File: src/rtl/uart_pkg.sv
// Shared types and constants for the UART transmit engine.
package uart_pkg;

    typedef enum logic [2:0] {
        S_IDLE,
        S_START,
        S_DATA,
`ifdef UART_TX_PARITY_EN
        S_PARITY,
`endif
        S_STOP
    } tx_state_t;

`ifdef SIMULATION
    localparam int CLK_DIV_DEFAULT = 6;
`else
    localparam int CLK_DIV_DEFAULT = 434;
`endif

endpackage

File: src/rtl/uart_tx_fifo.sv
// Transmit FIFO: registered occupancy, drops writes when full and flags the drop.
module uart_tx_fifo #(
    parameter int DATA_BITS  = 8,
    parameter int FIFO_DEPTH = 16
) (
    input  logic                 clk,
    input  logic                 rst_n,
    input  logic                 push,
    input  logic [DATA_BITS-1:0] wr_data,
    input  logic                 pop,
    output logic [DATA_BITS-1:0] rd_data,
    output logic                 full,
    output logic                 empty,
    output logic                 overrun
);

    localparam int AW = $clog2(FIFO_DEPTH);

    logic [DATA_BITS-1:0] mem [FIFO_DEPTH];
    logic [AW-1:0]        wr_ptr, rd_ptr;
    logic [AW:0]          count;
    logic                 do_push, do_pop;

    assign full    = (count == (AW+1)'(FIFO_DEPTH));
    assign empty   = (count == '0);
    assign do_push = push && !full;
    assign do_pop  = pop && !empty;
    assign rd_data = mem[rd_ptr];

    always_ff @(posedge clk) begin
        if (do_push)
            mem[wr_ptr] <= wr_data;
    end

    always_ff @(posedge clk) begin
        if (!rst_n) begin
            wr_ptr  <= '0;
            rd_ptr  <= '0;
            count   <= '0;
            overrun <= 1'b0;
        end else begin
            // full is the registered occupancy, so a same-cycle pop never rescues a write
            overrun <= push && full;
            if (do_push)
                wr_ptr <= wr_ptr + AW'(1);
            if (do_pop)
                rd_ptr <= rd_ptr + AW'(1);
            case ({do_push, do_pop})
                2'b10:   count <= count + (AW+1)'(1);
                2'b01:   count <= count - (AW+1)'(1);
                default: count <= count;
            endcase
        end
    end

endmodule

File: src/rtl/uart_tx_engine.sv
// UART transmitter: FIFO-fed frame FSM with registered serial line.
// Optional parity bit when UART_TX_PARITY_EN is defined.
module uart_tx_engine
    import uart_pkg::*;
#(
    parameter int DATA_BITS  = 8,
    parameter int STOP_BITS  = 1,
    parameter int CLK_DIV    = CLK_DIV_DEFAULT,
    parameter int FIFO_DEPTH = 16
`ifdef UART_TX_PARITY_EN
    ,
    parameter bit PARITY_ODD = 1'b0
`endif
) (
    input  logic                 Clock_50,
    input  logic                 Resetn,
    input  logic                 Enable,
    input  logic                 Load_data,
    input  logic [DATA_BITS-1:0] w_data,
    output logic                 Full,
    output logic                 Empty,
    output logic                 Busy,
    output logic                 Overrun,
    output logic                 UART_TX_O
);

    localparam int              CW        = (CLK_DIV > 1) ? $clog2(CLK_DIV) : 1;
    localparam logic [CW-1:0]   BAUD_LAST = CW'(CLK_DIV - 1);
    localparam logic [2:0]      DATA_LAST = 3'(DATA_BITS - 1);
    localparam logic [2:0]      STOP_LAST = 3'(STOP_BITS - 1);

    tx_state_t            state, state_nxt;
    logic [CW-1:0]        baud_cnt;
    logic [2:0]           bit_cnt;
    logic [DATA_BITS-1:0] shreg, shreg_nxt, head;
    logic                 pop, fifo_empty, fifo_full, fifo_ovr;
    logic                 tx_q, tx_nxt, bit_done, can_pop;
`ifdef UART_TX_PARITY_EN
    logic                 par_q;
`endif

    assign bit_done  = (baud_cnt == BAUD_LAST);
    assign can_pop   = Enable && !fifo_empty;
    assign Full      = fifo_full;
    assign Empty     = fifo_empty;
    assign Overrun   = fifo_ovr;
    assign Busy      = (state != S_IDLE);
    assign UART_TX_O = tx_q;

    uart_tx_fifo #(
        .DATA_BITS  (DATA_BITS),
        .FIFO_DEPTH (FIFO_DEPTH)
    ) u_fifo (
        .clk     (Clock_50),
        .rst_n   (Resetn),
        .push    (Load_data),
        .wr_data (w_data),
        .pop     (pop),
        .rd_data (head),
        .full    (fifo_full),
        .empty   (fifo_empty),
        .overrun (fifo_ovr)
    );

    always_comb begin
        state_nxt = state;
        pop       = 1'b0;
        shreg_nxt = shreg;
        tx_nxt    = 1'b1;
        case (state)
            S_IDLE: begin
                if (can_pop) begin
                    pop       = 1'b1;
                    shreg_nxt = head;
                    state_nxt = S_START;
                end
            end
            S_START: begin
                if (bit_done)
                    state_nxt = S_DATA;
            end
            S_DATA: begin
                if (bit_done) begin
                    shreg_nxt = shreg >> 1;
                    if (bit_cnt == DATA_LAST)
`ifdef UART_TX_PARITY_EN
                        state_nxt = S_PARITY;
`else
                        state_nxt = S_STOP;
`endif
                end
            end
`ifdef UART_TX_PARITY_EN
            S_PARITY: begin
                if (bit_done)
                    state_nxt = S_STOP;
            end
`endif
            S_STOP: begin
                if (bit_done && bit_cnt == STOP_LAST) begin
                    // chain straight into the next start bit when data is waiting
                    if (can_pop) begin
                        pop       = 1'b1;
                        shreg_nxt = head;
                        state_nxt = S_START;
                    end else begin
                        state_nxt = S_IDLE;
                    end
                end
            end
            default: state_nxt = S_IDLE;
        endcase

        // line level follows the state being entered so the output stays registered
        case (state_nxt)
            S_START:    tx_nxt = 1'b0;
            S_DATA:     tx_nxt = shreg_nxt[0];
`ifdef UART_TX_PARITY_EN
            S_PARITY:   tx_nxt = par_q;
`endif
            default:    tx_nxt = 1'b1;
        endcase
    end

    always_ff @(posedge Clock_50) begin
        if (!Resetn) begin
            state    <= S_IDLE;
            baud_cnt <= '0;
            bit_cnt  <= '0;
            shreg    <= '0;
            tx_q     <= 1'b1;
        end else begin
            state <= state_nxt;
            shreg <= shreg_nxt;
            tx_q  <= tx_nxt;

            if (state_nxt != state || bit_done || state == S_IDLE)
                baud_cnt <= '0;
            else
                baud_cnt <= baud_cnt + CW'(1);

            if (state_nxt != state)
                bit_cnt <= '0;
            else if (bit_done && (state == S_DATA || state == S_STOP))
                bit_cnt <= bit_cnt + 3'd1;
        end
    end

`ifdef UART_TX_PARITY_EN
    always_ff @(posedge Clock_50) begin
        if (!Resetn)
            par_q <= 1'b0;
        else if (pop)
            par_q <= (^head) ^ PARITY_ODD;
    end
`endif

endmodule

File: config.mk
export PLATFORM = ihp-sg13g2
export DESIGN_NAME = uart_tx_engine
export DESIGN_NICKNAME = d
export VERILOG_FILES = /design/src/rtl/uart_pkg.sv /design/src/rtl/uart_tx_fifo.sv /design/src/rtl/uart_tx_engine.sv
export SDC_FILE = /design/constraint.sdc
export NUM_CORES = 1
export LEC_CHECK = 0
export ABC_CLOCK_PERIOD_IN_PS = 1400
export BUFFER_PORTS_ARGS = -buffer_cell sg13g2_buf_2
export CAP_MARGIN = 40
export CORE_ASPECT_RATIO = 1.75
export CORE_UTILIZATION = 60
export DETAILED_ROUTE_END_ITERATION = 12
export MAX_ROUTING_LAYER = Metal4
export PLACE_DENSITY = 0.8
export SYNTH_ARGS = -nofsm -noshare
export SYNTH_HDL_FRONTEND = slang
export SYNTH_SLANG_ARGS = --single-unit
File: constraint.sdc
create_clock -name Clock_50 -period 1.4 [get_ports Clock_50]
set_input_delay 0.28 -clock Clock_50 [delete_from_list [all_inputs] [get_ports Clock_50]]
set_output_delay 0.28 -clock Clock_50 [all_outputs]
set_load 0.01 [all_outputs]
======== After elaboration in Yosys (flattened, before gate mapping) ========
Memory sizes are Yosys's and may differ from the RTL's. A register that Yosys moved wholly into a read port is not among the register bits.
Index checks and enable logic that the tools add are counted.
word-level totals
  logic and storage cells ................. 71
  output and inout port bits .............. 5
  latch bits .............................. 0
  register bits after elaboration ......... 38
  memory bits (read-only) ................. 0
  RAM bits ................................ 128
  input bits .............................. 12
  memories ................................ 1
memories
  memory      depth  width  rd ports  clocked after memory_dff  wr ports  line                text
  u_fifo.mem  16     8      1         1                         1         uart_tx_fifo.sv:19  logic [DATA_BITS-1:0] mem [FIFO_DEPTH];
operators by class
  eq/ne operators ......................... 13
  multipliers ............................. 0
  order comparisons ....................... 0
  mux-type cells .......................... 20
  bitwise operators ....................... 1
  reductions and logical operators ........ 20
  add/subtract/negate cells ............... 6
  div/mod/pow operators ................... 0
  shift-type cells ........................ 0
operators by type and width
  operator                                                                count
  8-bit two-way mux                                                       3
  8-bit case mux with 3 select lines                                      1
  3-bit two-way mux                                                       5
  3-bit case mux with 4 select lines                                      1
  5-bit case mux with 2 select lines                                      1
  9-bit by 1-bit adder with 9-bit output (second input constant)          1
  3-bit by 2-bit equality test with 1-bit output (second input constant)  3
  9-bit equality test (second input constant)                             1
  4-bit by 1-bit adder with 4-bit output (second input constant)          2
  4-bit two-way mux                                                       2
  3-bit by 1-bit equality test with 1-bit output (second input constant)  2
  1-bit logical AND                                                       6
  3-bit logical NOT                                                       2
  3-bit nonzero test                                                      2
  5-bit by 1-bit adder with 5-bit output (second input constant)          1
  5-bit equality test (second input constant)                             1
  5-bit logical NOT                                                       1
  1-bit two-way mux                                                       5
  5-bit by 1-bit subtractor with 5-bit output (second input constant)     1
  2-bit != test (second input constant)                                   2
  1-bit case mux with 2 select lines                                      2
  2-bit OR reduction                                                      2
  3-bit by 1-bit adder with 3-bit output (second input constant)          1
  3-bit equality test (second input constant)                             1
  other kinds (8)                                                         11

======== Longest topological paths before layout ========
Gate-level depths: netlist of the first run.
  word-level depth ........................ 10
  mapped depth ............................ 8
  mapped depth without buffers ............ 6

======== By module ========
A second synthesis of the first run with hierarchy kept.
unflattened totals
  cells, all modules ...................... 616
  area total of the unflattened synthesis .. 15024.6 µm²
modules (own cells, without submodules)
  module          times used  cells an instance  area an instance (µm²)  sequential area each (µm²)
  uart_tx_fifo    1           473                12711.6                 7152.4
  uart_tx_engine  1           143                2313.1                  1126.7

======== Worst setup path before layout of the first run ========
Ideal clock, no wire load.
  path type ............................... reg2reg
  start point ............................. register u_fifo.count[0]
  end point ............................... register tx_q, in the netlist UART_TX_O
  buffers on the path ..................... 3
  clock period less this slack ............ 1256 ps
  slack ................................... 144 ps
  stages on the path, launching flop included .. 9
  required time ........................... 1278 ps
  arrival time ............................ 1134 ps
  library setup time ...................... 122 ps
  cells stage by stage .................... dfrbpq_1 -> buf_8 -> or4_1 -> buf_4 -> o21ai_1 -> buf_2 -> o21ai_1 -> a221oi_1 -> mux2_1
on the way
  longest elaborated chain between the ends .. 8
  elaborated cells between the ends (all ways) .. 13
  those cells by class .................... 2 x eq/ne; 8 x mux; 3 x reduce/logical
RTL lines
  what                                                                                                              line                   text
  from (decl)                                                                                                       uart_tx_fifo.sv:21     logic [AW:0] count;
  from (signal assigned)                                                                                            uart_tx_fifo.sv:49     2'b10: count <= count + (AW+1)'(1);
  from (signal assigned)                                                                                            uart_tx_fifo.sv:50     2'b01: count <= count - (AW+1)'(1);
  from (signal assigned)                                                                                            uart_tx_fifo.sv:51     default: count <= count;
  5-bit logical NOT (*)                                                                                             uart_tx_fifo.sv:25     assign empty = (count == '0);
  1-bit logical NOT (*)                                                                                             uart_tx_engine.sv:43   assign can_pop = Enable && !fifo_empty;
  1-bit logical AND (*)                                                                                             uart_tx_engine.sv:43
  1-bit two-way mux                                                                                                 uart_tx_engine.sv:102  if (can_pop) begin
  3-bit two-way mux                                                                                                 uart_tx_engine.sv:100  if (bit_done && bit_cnt == STOP_LAST) begin
  3-bit case mux with 4 select lines                                                                                uart_tx_engine.sv:70   case (state)
  3-bit by 2-bit equality test with 1-bit output or 3-bit by 1-bit equality test with 1-bit output (tied branches)  uart_tx_engine.sv:115  case (state_nxt)
  1-bit case mux with 2 select lines (*)                                                                            uart_tx_engine.sv:115
  to (signal assigned)                                                                                              uart_tx_engine.sv:135  tx_q <= tx_nxt;
  to (decl)                                                                                                         uart_tx_engine.sv:37   logic tx_q, tx_nxt, bit_done, can_pop;
Mark *: on every way between the ends. The rest lies on a longest branch, timed or not. The select of a mux whose other input is x is not followed.
A chain may end at the register's enable or synchronous reset.

======== Final worst setup path of the first run ========
  start point ............................. register u_fifo.count[3]
  end point ............................... output port Full
on the way
  longest elaborated chain between the ends .. 1
RTL lines
  what                 line                  text
  5-bit equality test  uart_tx_fifo.sv:24    assign full = (count == (AW+1)'(FIFO_DEPTH));
  to (decl)            uart_tx_engine.sv:20  output logic Full,
Every way passes these cells.

==> metrics.md, run 1 <==
| Metric | Value |
|---|---|
| GRT Util Overall | `13.5%` |
| Clock buffer depth | `3` |
| Placer Congestion | `0.557` |
| Initial Utilization | `60.9%` |
| Final nets | `938` |
| Cell Rows | `55` |
| TNS Setup | `0 ps` |
| Final Hold Vio Count | `0` |
| Drt initial violations | `277` |
| Die width | `155 um` |
| Crit start category | `flip-flop` |
| Metal3 wire len | `9490 um` |
| Number of remaining DRC errors | `0` |
| Critical path type | `flip-flop to primary output` |
| Max-slew headroom | `88.9%` |
| CP max FO | `5` |
| Post-route antenna net violation count | `0` |
| Root Buffer | `buf_8` |
| Max VDD drop | `11.4 mV` |
| Pin count of the biggest net entering global routing | `17` |
| Worst-margin pin slew | `279 ps` |
| Initial antenna violation count | `0` |
| Antenna cells | `0` |
| CTS tree | `done` |
| Synth warnings | `1` |
| Leakage | `546 nW` |
| Post-synthesis cell type count | `35` |
| Final min period | `1400 ps` |
| Status | `finished with violations` |
| Die ar. | `0.0381 sq mm` |
| Clock latency on the worst-skew pair | `370 ps` |
| Metal2 GRT Util | `27.3%` |
| Multi-input combinational cell area | `0.00619 sq mm` |
| Setup violators final | `0` |
| Power per cell area | `795 mW/mm^2` |
| Height of the chip | `246 um` |
| Clk_skew | `11.6 ps` |
| Metal2 WL | `16100 um` |
| I/O pin total | `17` |
| Reg2reg setup slack | `20 ps` |
| Synth Instances | `650` |
| Max-fanout violation count | `1` |
| Max_cap viols | `0` |
| WL Metal4 | `2040 um` |
| Final slew viol count | `0` |
| Core area | `0.0249 sq mm` |
| Total grt overflow | `0` |
| Number of global-route vias before repair | `6003` |
| Syn_area_per_cell | `23.4 sq um` |
| Register area | `0.00830 sq mm` |
| IO Port Bufs | `16` |
| Yosys reg bits | `169` |
| Placed cell count | `856` |
| Pre-antenna DRT Iters | `5` |
| Routed via count | `5792` |
| Hold buffer count at cts | `0` |
| Critical path endpoint category | `primary output` |
| Post-synthesis sequential area ratio | `54.5%` |
| Area growth, synth to finish | `21.5%` |
| Via-per-instance ratio | `6.21` |
| Share of post-route cells with drive strength above 1 | `13.7%` |
| # fillers | `965` |
| Critical path required time | `1120 ps` |
| Drt wl/cell | `29.6 um` |
| Post-synth top flop | `dfrbpq_1` |
| Min-delay worst type | `primary input to flip-flop` |
| GR peak layer | `Metal2` |
| Non-filler cells, final | `933` |
| Post-DP HPWL | `20300 um` |
| Violated checks | `fanout limit` |
| H-tree Lvls | `5` |
| Clk sinks | `169` |
| GRT Metal4 Usage | `1.53%` |
| Arr. time, crit path | `1120 ps` |
| Mapped Area | `0.0152 sq mm` |
| Num CTS Buffers | `49` |
| Metal3 Track Usage GR | `11.9%` |
| Final worst-path cycle share | `99.9%` |
| N_taps | `0` |
| Reg clk slew, reported paths | `30 ps` |
| Final WL | `27600 um` |
| Unrepaired setup endpoints after global routing | `yes` |
| First-pass GRT wire length | `42300 um` |
| Achievable frequency | `0.715 GHz` |
==> power by group <==
group          total, mW  switching (mW)  internal [mW]
registers           7.56           0.235           7.33
logic               2.12           0.892           1.23
clock network       5.00            1.59           3.41
total               14.7            2.72           12.0
==> repair_timing <==
action / CTS / global route
resized for setup: 8 / 20
pin swaps: 2 / 8
endpoints found under the setup margin: 25 / 92
setup buffers: 4 / 15
==> placed cells by master (no fill, tap or decap), types with 4 or more instances in the layout <==
cell type and count:
mux2_1 156, nor2_1 34, nor4_1 6, tiehi 169, a21oi_1 10, xor2_1 7, nor3_1 5, nand4_1 18
dfrbpq_2 11, nand3_1 28, and3_1 6, buf_16 16, nand2b_1 4, a221oi_1 6, buf_2 38, buf_8 38
mux4_1 33, xnor2_1 8, nor2b_1 6, buf_1 72, buf_4 11, nand2_1 26, inv_1 20, o21ai_1 5
and2_1 14, or2_1 5, dfrbpq_1 158
==> flip-flops by register name (all words and copies together), names as in the netlist, named ones only <==
| signal | cells |
|---|---|
| baud_cnt | 9 |
| u_fifo.rd_ptr | 4 |
| u_fifo.overrun | 1 |
| u_fifo.mem | 128 |
| state | 2 |
| UART_TX_O | 1 |
| u_fifo.wr_ptr | 4 |
| u_fifo.count | 5 |
| shreg | 8 |
| bit_cnt | 3 |
==> synthesized netlist by cell type (3+ instances only) <==
master    count  area, sq um
mux4_1       33         1260
a21o_1        3         38.1
nand4_1      18          196
o21ai_1       5         45.4
nor3_1        6         54.4
dfrbpq_1    169         8280
buf_1        31          225
nand3_1      28          254
a21oi_1      12          109
and3_1        6         76.2
nor2b_1       6         54.4
buf_8         5          118
mux2_1      156         2830
and2_1       14          127
xnor2_1       8          116
inv_1        12         65.3
or2_1         5         45.4
nand2b_1      4         36.3
buf_4         9          131
nor2_1       35          254
a221oi_1      6         87.1
and4_1        3         43.5
nand2_1      27          196
nor4_1        6         65.3
xor2_1        7          102
buf_2        24          218
==> layout make-up <==
cell class | instances | area share (%)
clock inverter | 9 | 0.265
clock buffer | 49 | 8.14
tie | 169 | 6.64
multi-input combinational | 399 | 33.5
sequential | 169 | 44.9
inverter | 12 | 0.363
timing repair buffer | 126 | 6.20
==> metrics by stage <==
| step | worst slack (ps) | hold slack (ps) | total power [mW] | area (sq um) | util (%) |
|---|---|---|---|---|---|
| after global placement | -45.2 | 286 | 9.50 | 16700 | 66.9 |
| after global routing | -64.3 | 74.6 | 15.1 | 18500 | 74.1 |
| after detailed placement | -55.9 | 294 | 9.58 | 16700 | 66.9 |
| after CTS | -2.84 | 81.7 | 14.6 | 18300 | 73.4 |
| after floorplan | 144 | 269 | 9.16 | 16400 | - |
| final | 1.88 | 98.8 | 14.7 | 18500 | 74.1 |
==> layer usage <==
| metal | part of all wire, % | vias up |
|---|---|---|
| Metal5 | 0 | - |
| Metal4 | 7.4 | 0 |
| Metal3 | 34 | 224 |
| Metal2 | 58 | 2674 |
| Metal1 | - | 2894 |
==> path summary, 6_finish.rpt <==
path	startpoint	end	cells after the start
max	u_fifo.count[3]	Full	4
min	Resetn	state[1]	2
max reg2reg	u_fifo.count[4]	u_fifo.mem[9][4]	7
min reg2reg	baud_cnt[0]	baud_cnt[0]	1
==> logic make-up (layout without fill, tap and decap cells) <==
kind of cell / Yosys count / count (layout) / synth area share, %
and+or+nand+nor: 168 / 168 / 10.3
muxes: 189 / 189 / 26.9
buffers and inverters: 81 / 196 / 4.98
xor gates and xnor gates: 15 / 15 / 1.43
other: 1 / 169 / 0.0477
DFF: 169 / 169 / 54.5
AOI/OAI and AO/OA: 27 / 27 / 1.91
==> critical path: stages (launching register included) <==
cell      delay [ps]
dfrbpq_2         200
or4_1            250
buf_2            110
nor2_1            80
buf_2            100
(Power assumes the default switching activity.)
==> inputs of run 2 (changes only) <==
- BUFFER_PORTS_ARGS: -buffer_cell sg13g2_buf_2 -> -buffer_cell sg13g2_buf_4
==> run 2 against run 1 <==
Effect of this change: the run still ends with fanout limit unresolved; hold slack lost 16 ps; sequential cell count did not move; sequential power barely moved; cell area is 1.3% higher; first-iteration DRC count rose by 54%; setup slack improved by 27 ps; power down 0.23%; register-to-register slack barely moved; non-clock buffer count increased by 5; clock-buffer cell count did not move; critical path type is now flip-flop to flip-flop.
==> metrics.md, run 2 (synthesis gave the netlist of run 1 again) <==
| Metric | Value |
|---|---|
| Status | `finished with violations (unchanged)` |
| Violated checks | `fanout limit (unchanged)` |
| Die width | `155 um (unchanged)` |
| H-tree Lvls | `5 (unchanged)` |
| Core area | `0.0249 sq mm (unchanged)` |
| Reg clk slew, reported paths | `30 ps (about the same)` |
| Largest regs | `u_fifo.mem: 128 flops, baud_cnt: 9 flops, shreg: 8 flops (unchanged)` |
| Max VDD drop | `9.78 mV (was 11.4 mV)` |
| Final nets | `943 (was 938)` |
| Leakage | `535 nW (was 546 nW)` |
| Max FFs per register | `128 (unchanged)` |
| Max-slew headroom | `86.3% (was 88.9%)` |
| Cell Rows | `55 (unchanged)` |
| Clk_skew | `4.93 ps (was 11.6 ps)` |
| Final min period | `1370 ps (was 1400 ps)` |
| Commonest non-fill, non-tap cell in the layout | `tiehi (unchanged)` |
| Die ar. | `0.0381 sq mm (unchanged)` |
| Total grt overflow | `0 (unchanged)` |
| Metal3 Track Usage GR | `11.8% (was 11.9%)` |
| Final instance area | `0.0187 sq mm (was 0.0185 sq mm)` |
| CP max FO | `8 (was 5)` |
| Routed via count | `5809 (was 5792)` |
| Min-delay worst type | `primary input to flip-flop (unchanged)` |
| Crit path cell chain | `inv_1 -> a21oi_1 -> buf_2 -> nand4_1 -> mux2_1 (was or4_1 -> buf_2 -> nor2_1 -> buf_2)` |
| Final WL | `27700 um (was 27600 um)` |
| Unrepaired setup endpoints after global routing | `yes (unchanged)` |
| Critical path's largest stage delay | `310 ps (was 250 ps)` |
| Critical path required time | `1640 ps (was 1120 ps)` |
| Worst-margin pin slew | `344 ps (was 279 ps)` |
| CTS tree | `done (unchanged)` |
| Worst hold margin | `83.2 ps (was 98.8 ps)` |
| Final worst-path cycle share | `97.9% (was 99.9%)` |
| Initial Utilization | `60.9% (unchanged)` |
| Num CTS Buffers | `49 (unchanged)` |
| GRT Util Overall | `13.5% (about the same)` |
| Pre-antenna DRT Iters | `5 (unchanged)` |
| IO Port Bufs | `16 (unchanged)` |
| Height of the chip | `246 um (unchanged)` |
| Max_cap viols | `0 (unchanged)` |
| Final Hold Vio Count | `0 (unchanged)` |
| I/O pin total | `17 (unchanged)` |
| Crit start category | `flip-flop (unchanged)` |
| Area growth, synth to finish | `23.1% (was 21.5%)` |
| Most frequent cells in the layout | `169 x tiehi, 157 x dfrbpq_1, 156 x mux2_1 (was 169 x tiehi, 158 x dfrbpq_1, 156 x mux2_1)` |
| Max-fanout violation count | `1 (unchanged)` |
| Antenna cells | `0 (unchanged)` |
| Root Buffer | `buf_8 (unchanged)` |
| Pin count of the biggest net entering global routing | `17 (unchanged)` |
| Share of post-route cells with drive strength above 1 | `14.2% (was 13.7%)` |
| N_taps | `0 (unchanged)` |
| Hold buffer count at cts | `0 (unchanged)` |
| Clock buffer depth | `3 (unchanged)` |
| First-pass GRT wire length | `42300 um (about the same)` |
| Reg with most FFs | `u_fifo.mem (unchanged)` |
| Arr. time, crit path | `1610 ps (was 1120 ps)` |
| GR peak layer | `Metal2 (unchanged)` |
| Placer Congestion | `0.575 (was 0.557)` |
| Initial antenna violation count | `0 (unchanged)` |
| Metal2 GRT Util | `28.5% (was 27.3%)` |
| Drt wl/cell | `29.5 um (was 29.6 um)` |
| Buf/Inv on CP | `2 (unchanged)` |
| TNS Setup | `0 ps (unchanged)` |
| Power per cell area | `783 mW/mm^2 (was 795 mW/mm^2)` |
| Non-filler cells, final | `938 (was 933)` |
| Number of global-route vias before repair | `5833 (was 6003)` |
| Post-DP HPWL | `19800 um (was 20300 um)` |
| Slowest cell on crit path | `a21oi_1 (was or4_1)` |
| GRT Metal4 Usage | `0.682% (was 1.53%)` |
| Final slew viol count | `0 (unchanged)` |
| Placed cell count | `858 (was 856)` |
| Critical path type | `flip-flop to flip-flop (was flip-flop to primary output)` |
| # fillers | `953 (was 965)` |
| Number of remaining DRC errors | `0 (unchanged)` |
| Achievable frequency | `0.729 GHz (was 0.715 GHz)` |
| Clk sinks | `169 (unchanged)` |
| Top delay family on crit path | `buffers and inverters (was simple AND/OR/NAND/NOR gates)` |
| Via-per-instance ratio | `6.19 (was 6.21)` |
| Post-route antenna net violation count | `0 (unchanged)` |
| Critical path endpoint category | `flip-flop (was primary output)` |
| Placed instance area | `0.0168 sq mm (was 0.0167 sq mm)` |
| Setup violators final | `0 (unchanged)` |
| Drt initial violations | `427 (was 277)` |
| Clock latency on the worst-skew pair | `370 ps (about the same)` |
[run 2: area by class of cell]
class | instances | area [sq um] | area share, %
inverters | 12 | 65.3 | 0.349
clock inverters | 9 | 49.0 | 0.262
flip-flops and latches | 169 | 8300 | 44.4
tie cells | 169 | 1230 | 6.55
repair buffers | 131 | 1360 | 7.28
clock buffers | 49 | 1500 | 8.04
multi-input cells | 399 | 6200 | 33.2
[run 2: routing by layer]
metal | routed length (um) | vias up
Metal2 | 16600 | 2669
Metal4 | 1760 | 0
Metal1 | - | 2900
Metal3 | 9320 | 240
Metal5 | 0 | -
[run 2: final timing paths]
kind,from,end,slack (ps),cells after the start
min,Resetn,state[1],80,2
max reg2reg,u_fifo.count[4],u_fifo.rd_ptr[3],30,5
min reg2reg,baud_cnt[0],baud_cnt[0],290,1
max,u_fifo.count[4],u_fifo.rd_ptr[3],30,5
[run 2: through the flow]
stage	utilization (%)	power (mW)	setup WS, ps
4_1_cts	74.1	14.6	2.20
5_1_grt	75.0	15.1	-54.9
6_report	75.0	14.7	28.9
3_3_place_gp	67.5	9.53	-109
3_5_place_dp	67.5	9.61	-85.7
2_1_floorplan	-	9.16	144
[run 2: worst register-to-register path, stage delays in order, from the launching register on]
cell and delay (ps):
dfrbpq_1 220, inv_1 130, a21oi_1 310, buf_2 220, nand4_1 180, mux2_1 190
[run 2: where the power goes]
group	switching (mW)	total, mW	internal [mW]
combinational	0.861	2.10	1.24
clock	1.55	4.96	3.40
sequential	0.258	7.59	7.33
[run 2: timing repair]
item | CTS | global route
resized for setup | 11 | 30
pin swaps | 3 | 11
setup buffers | 6 | 16
endpoints found under the setup margin | 20 | 110
==> inputs of run 3 (changes only) <==
- ABC_AREA: unset -> 1
==> run 3 against run 2 <==
Effect of this change: the run ends with fanout limit, setup timing unresolved; clock-buffer cell count unchanged; power grew 8.6%; critical endpoint is now u_fifo.count[4]; die area decreased by 1.5%; largest power group unchanged; critical path depth grew 7.
==> metrics.md, run 3 <==
| Metric | Value |
|---|---|
| Status | `finished with violations (unchanged)` |
| Violated checks | `fanout limit, setup timing (was fanout limit)` |
| Max FFs per register | `128 (unchanged)` |
| Unrepaired setup endpoints after global routing | `yes (unchanged)` |
| Most frequent cells in the layout | `208 x o21ai_1, 169 x tiehi, 161 x dfrbpq_1 (was 169 x tiehi, 157 x dfrbpq_1, 156 x mux2_1)` |
| Mapped Area | `0.0149 sq mm (was 0.0152 sq mm)` |
| Leakage | `430 nW (was 535 nW)` |
| IO Port Bufs | `16 (unchanged)` |
| Non-filler cells, final | `1343 (was 938)` |
| Critical path endpoint category | `flip-flop (unchanged)` |
| Clk sinks | `169 (unchanged)` |
| Reg with most FFs | `u_fifo.mem (unchanged)` |
| Setup violators final | `29 (was 0)` |
| Dpl ws | `-105 ps (was -85.7 ps)` |
| Min-delay worst type | `primary input to flip-flop (unchanged)` |
| Max_cap viols | `0 (unchanged)` |
| Max VDD drop | `16.2 mV (was 9.78 mV)` |
| Post-synthesis sequential area ratio | `55.5% (was 54.5%)` |
| Logic pwr share | `19.1% (was 14.4%)` |
| Final WL | `32200 um (was 27700 um)` |
| PnR worst setup slack | `-240 ps (was 28.9 ps)` |
| Sw frac | `23.1% (was 18.2%)` |
| I/O pin total | `17 (unchanged)` |
| Number of global-route vias before repair | `7062 (was 5833)` |
| Sequential share of power | `49.4% (was 51.8%)` |
| Metal3 wire len | `10800 um (was 9320 um)` |
| Routed via count | `8029 (was 5809)` |
| Total grt overflow | `0 (unchanged)` |
| Critical path type | `flip-flop to flip-flop (unchanged)` |
| Via-per-instance ratio | `5.98 (was 6.19)` |
| Final Hold Vio Count | `0 (unchanged)` |
| Pre-antenna DRT Iters | `5 (unchanged)` |
| CTS tree | `done (unchanged)` |
| Placer Congestion | `0.583 (was 0.575)` |
| Clk_skew | `10.4 ps (was 4.93 ps)` |
| Placed instance area | `0.0171 sq mm (was 0.0168 sq mm)` |
| TNS Setup | `-4110 ps (was 0 ps)` |
| Max-fanout violation count | `1 (unchanged)` |
| First-pass GRT wire length | `46300 um (was 42300 um)` |
| Final nets | `1348 (was 943)` |
| Area contributors post-synth | `dfrbpq_1 55%, o21ai_1 13%, nand2_1 7.9% (was dfrbpq_1 54%, mux2_1 19%, mux4_1 8.3%)` |
| Post-synth top flop | `dfrbpq_1 (unchanged)` |
| Post-synthesis cell type count | `32 (was 35)` |
| Clock latency on the worst-skew pair | `370 ps (about the same)` |
| Worst hold margin | `100 ps (was 83.2 ps)` |
| Final Power | `15.9 mW (was 14.7 mW)` |
| Drt initial violations | `702 (was 427)` |
| Final min period | `1640 ps (was 1370 ps)` |
| Placed cell count | `1232 (was 858)` |
| Synth warnings | `1 (unchanged)` |
| Pin count of the biggest net entering global routing | `17 (unchanged)` |
| Final slew viol count | `0 (unchanged)` |
| Root Buffer | `buf_8 (unchanged)` |
| Synth Instances | `959 (was 650)` |
| Share of post-route cells with drive strength above 1 | `18.2% (was 14.2%)` |
| Syn_area_per_cell | `15.6 sq um (was 23.4 sq um)` |
| Drt wl/cell | `24.0 um (was 29.5 um)` |
| H-tree Lvls | `5 (unchanged)` |
| WL Metal4 | `2850 um (was 1760 um)` |
| Die width | `154 um (was 155 um)` |
| Clock share of power | `31.5% (was 33.8%)` |
| Largest regs | `u_fifo.mem: 128 flops, baud_cnt: 9 flops, shreg: 8 flops (unchanged)` |
| Pint | `12.2 mW (was 12.0 mW)` |
| Yosys reg bits | `169 (unchanged)` |
| Arr. time, crit path | `1890 ps (was 1610 ps)` |
| Synth top cells by count | `208 x o21ai_1, 169 x dfrbpq_1, 163 x nand2_1 (was 169 x dfrbpq_1, 156 x mux2_1, 35 x nor2_1)` |
| Power per cell area | `806 mW/mm^2 (was 783 mW/mm^2)` |
| Num CTS Buffers | `49 (unchanged)` |
| Height of the chip | `244 um (was 246 um)` |
| Clock buffer depth | `3 (unchanged)` |
| Worst-margin pin slew | `337 ps (was 344 ps)` |
| Cell Rows | `54 (was 55)` |
| Commonest non-fill, non-tap cell in the layout | `o21ai_1 (was tiehi)` |
| Area growth, synth to finish | `32.4% (was 23.1%)` |
| Initial Utilization | `61.7% (was 60.9%)` |
| Metal2 WL | `18500 um (was 16600 um)` |
| Post-route antenna net violation count | `0 (unchanged)` |
| Top-count cell post-synth | `o21ai_1 (was dfrbpq_1)` |
| Core Util, Final | `81.6% (was 75.0%)` |
| Max-slew headroom | `86.6% (was 86.3%)` |
| Hold buffer count at cts | `0 (unchanged)` |
| Crit start category | `flip-flop (unchanged)` |
| Cell accounting for the most synthesized area | `dfrbpq_1 (unchanged)` |
| Reg clk slew, reported paths | `30 ps (about the same)` |
| Core area | `0.0242 sq mm (was 0.0249 sq mm)` |
| Achievable frequency | `0.610 GHz (was 0.729 GHz)` |
| Final worst-path cycle share | `117% (was 97.9%)` |
| N_taps | `0 (unchanged)` |
| Yosys top cell area share | `55.5% (was 54.5%)` |
| Die ar. | `0.0376 sq mm (was 0.0381 sq mm)` |
| Post-DP HPWL | `21000 um (was 19800 um)` |
| Critical path required time | `1650 ps (was 1640 ps)` |
| Sw power | `3.68 mW (was 2.67 mW)` |
| Antenna cells | `0 (unchanged)` |
| CP max FO | `5 (was 8)` |
| Initial antenna violation count | `0 (unchanged)` |
| Final instance area | `0.0198 sq mm (was 0.0187 sq mm)` |
| Number of remaining DRC errors | `0 (unchanged)` |
| GRT Util Overall | `14.9% (was 13.5%)` |
run 3: final cells by class:
| cell class | count | area (sq um) |
|---|---|---|
| Timing Repair Buffer | 212 | 2220 |
| Clock buffer | 49 | 1500 |
| Tie cell | 169 | 1230 |
| Sequential cell | 169 | 8290 |
| Clock inverter | 9 | 49.0 |
| Fill cell | 902 | 4450 |
| Inverter | 92 | 559 |
| Multi-Input combinational cell | 643 | 5900 |
run 3: worst paths after layout:
kind	start	endpoint	slack (ps)	cells after the start
hold reg to reg	u_fifo.mem[2][6]	u_fifo.mem[2][6]	290	2
hold / removal	Load_data	u_fifo.overrun	100	3
setup / recovery	baud_cnt[5]	u_fifo.count[4]	-240	12
setup reg to reg	baud_cnt[5]	u_fifo.count[4]	-240	12
run 3: cells by family after synthesis:
kind of cell | count (synthesis) | synth area share, %
compound gates | 301 | 18.8
xor+xnor | 5 | 0.486
buf+inv | 146 | 6.60
flops | 169 | 55.5
other cells | 1 | 0.0486
simple gates | 337 | 18.6
run 3: power by group through the flow:
stage	combinational [mW]	sequential, mW	clock [mW]
2_1_floorplan	1.67	7.80	0
3_3_place_gp	2.42	7.86	0
3_5_place_dp	2.48	7.88	0
4_1_cts	2.67	7.83	4.99
5_1_grt	3.35	7.90	5.23
6_report	3.05	7.86	5.01
run 3: per-layer routing:
| metal | vias up | global-route usage [%] | part of all wire [%] |
|---|---|---|---|
| Metal1 | 3931 | - | - |
| Metal2 | 3662 | 32.4 | 58 |
| Metal3 | 436 | 12.7 | 34 |
| Metal4 | 0 | 0.207 | 8.9 |
| Metal5 | - | - | 0 |
run 3: critical path, stage by stage (launching register included):
cell and delay, ps:
dfrbpq_2 190, nand2_2 60, nor3_2 120, buf_1 90, nand4_1 150, nand2_2 80, nand3_1 110, buf_4 120
xor2_1 150, o21ai_1 210, nand2_1 90, nand2_1 40, nor2b_2 90
run 3: repair_timing:
action                                  CTS  global route
pin swaps                                13            33
endpoints found under the setup margin   37           153
resized for setup                        54            87
setup buffers                            21            43
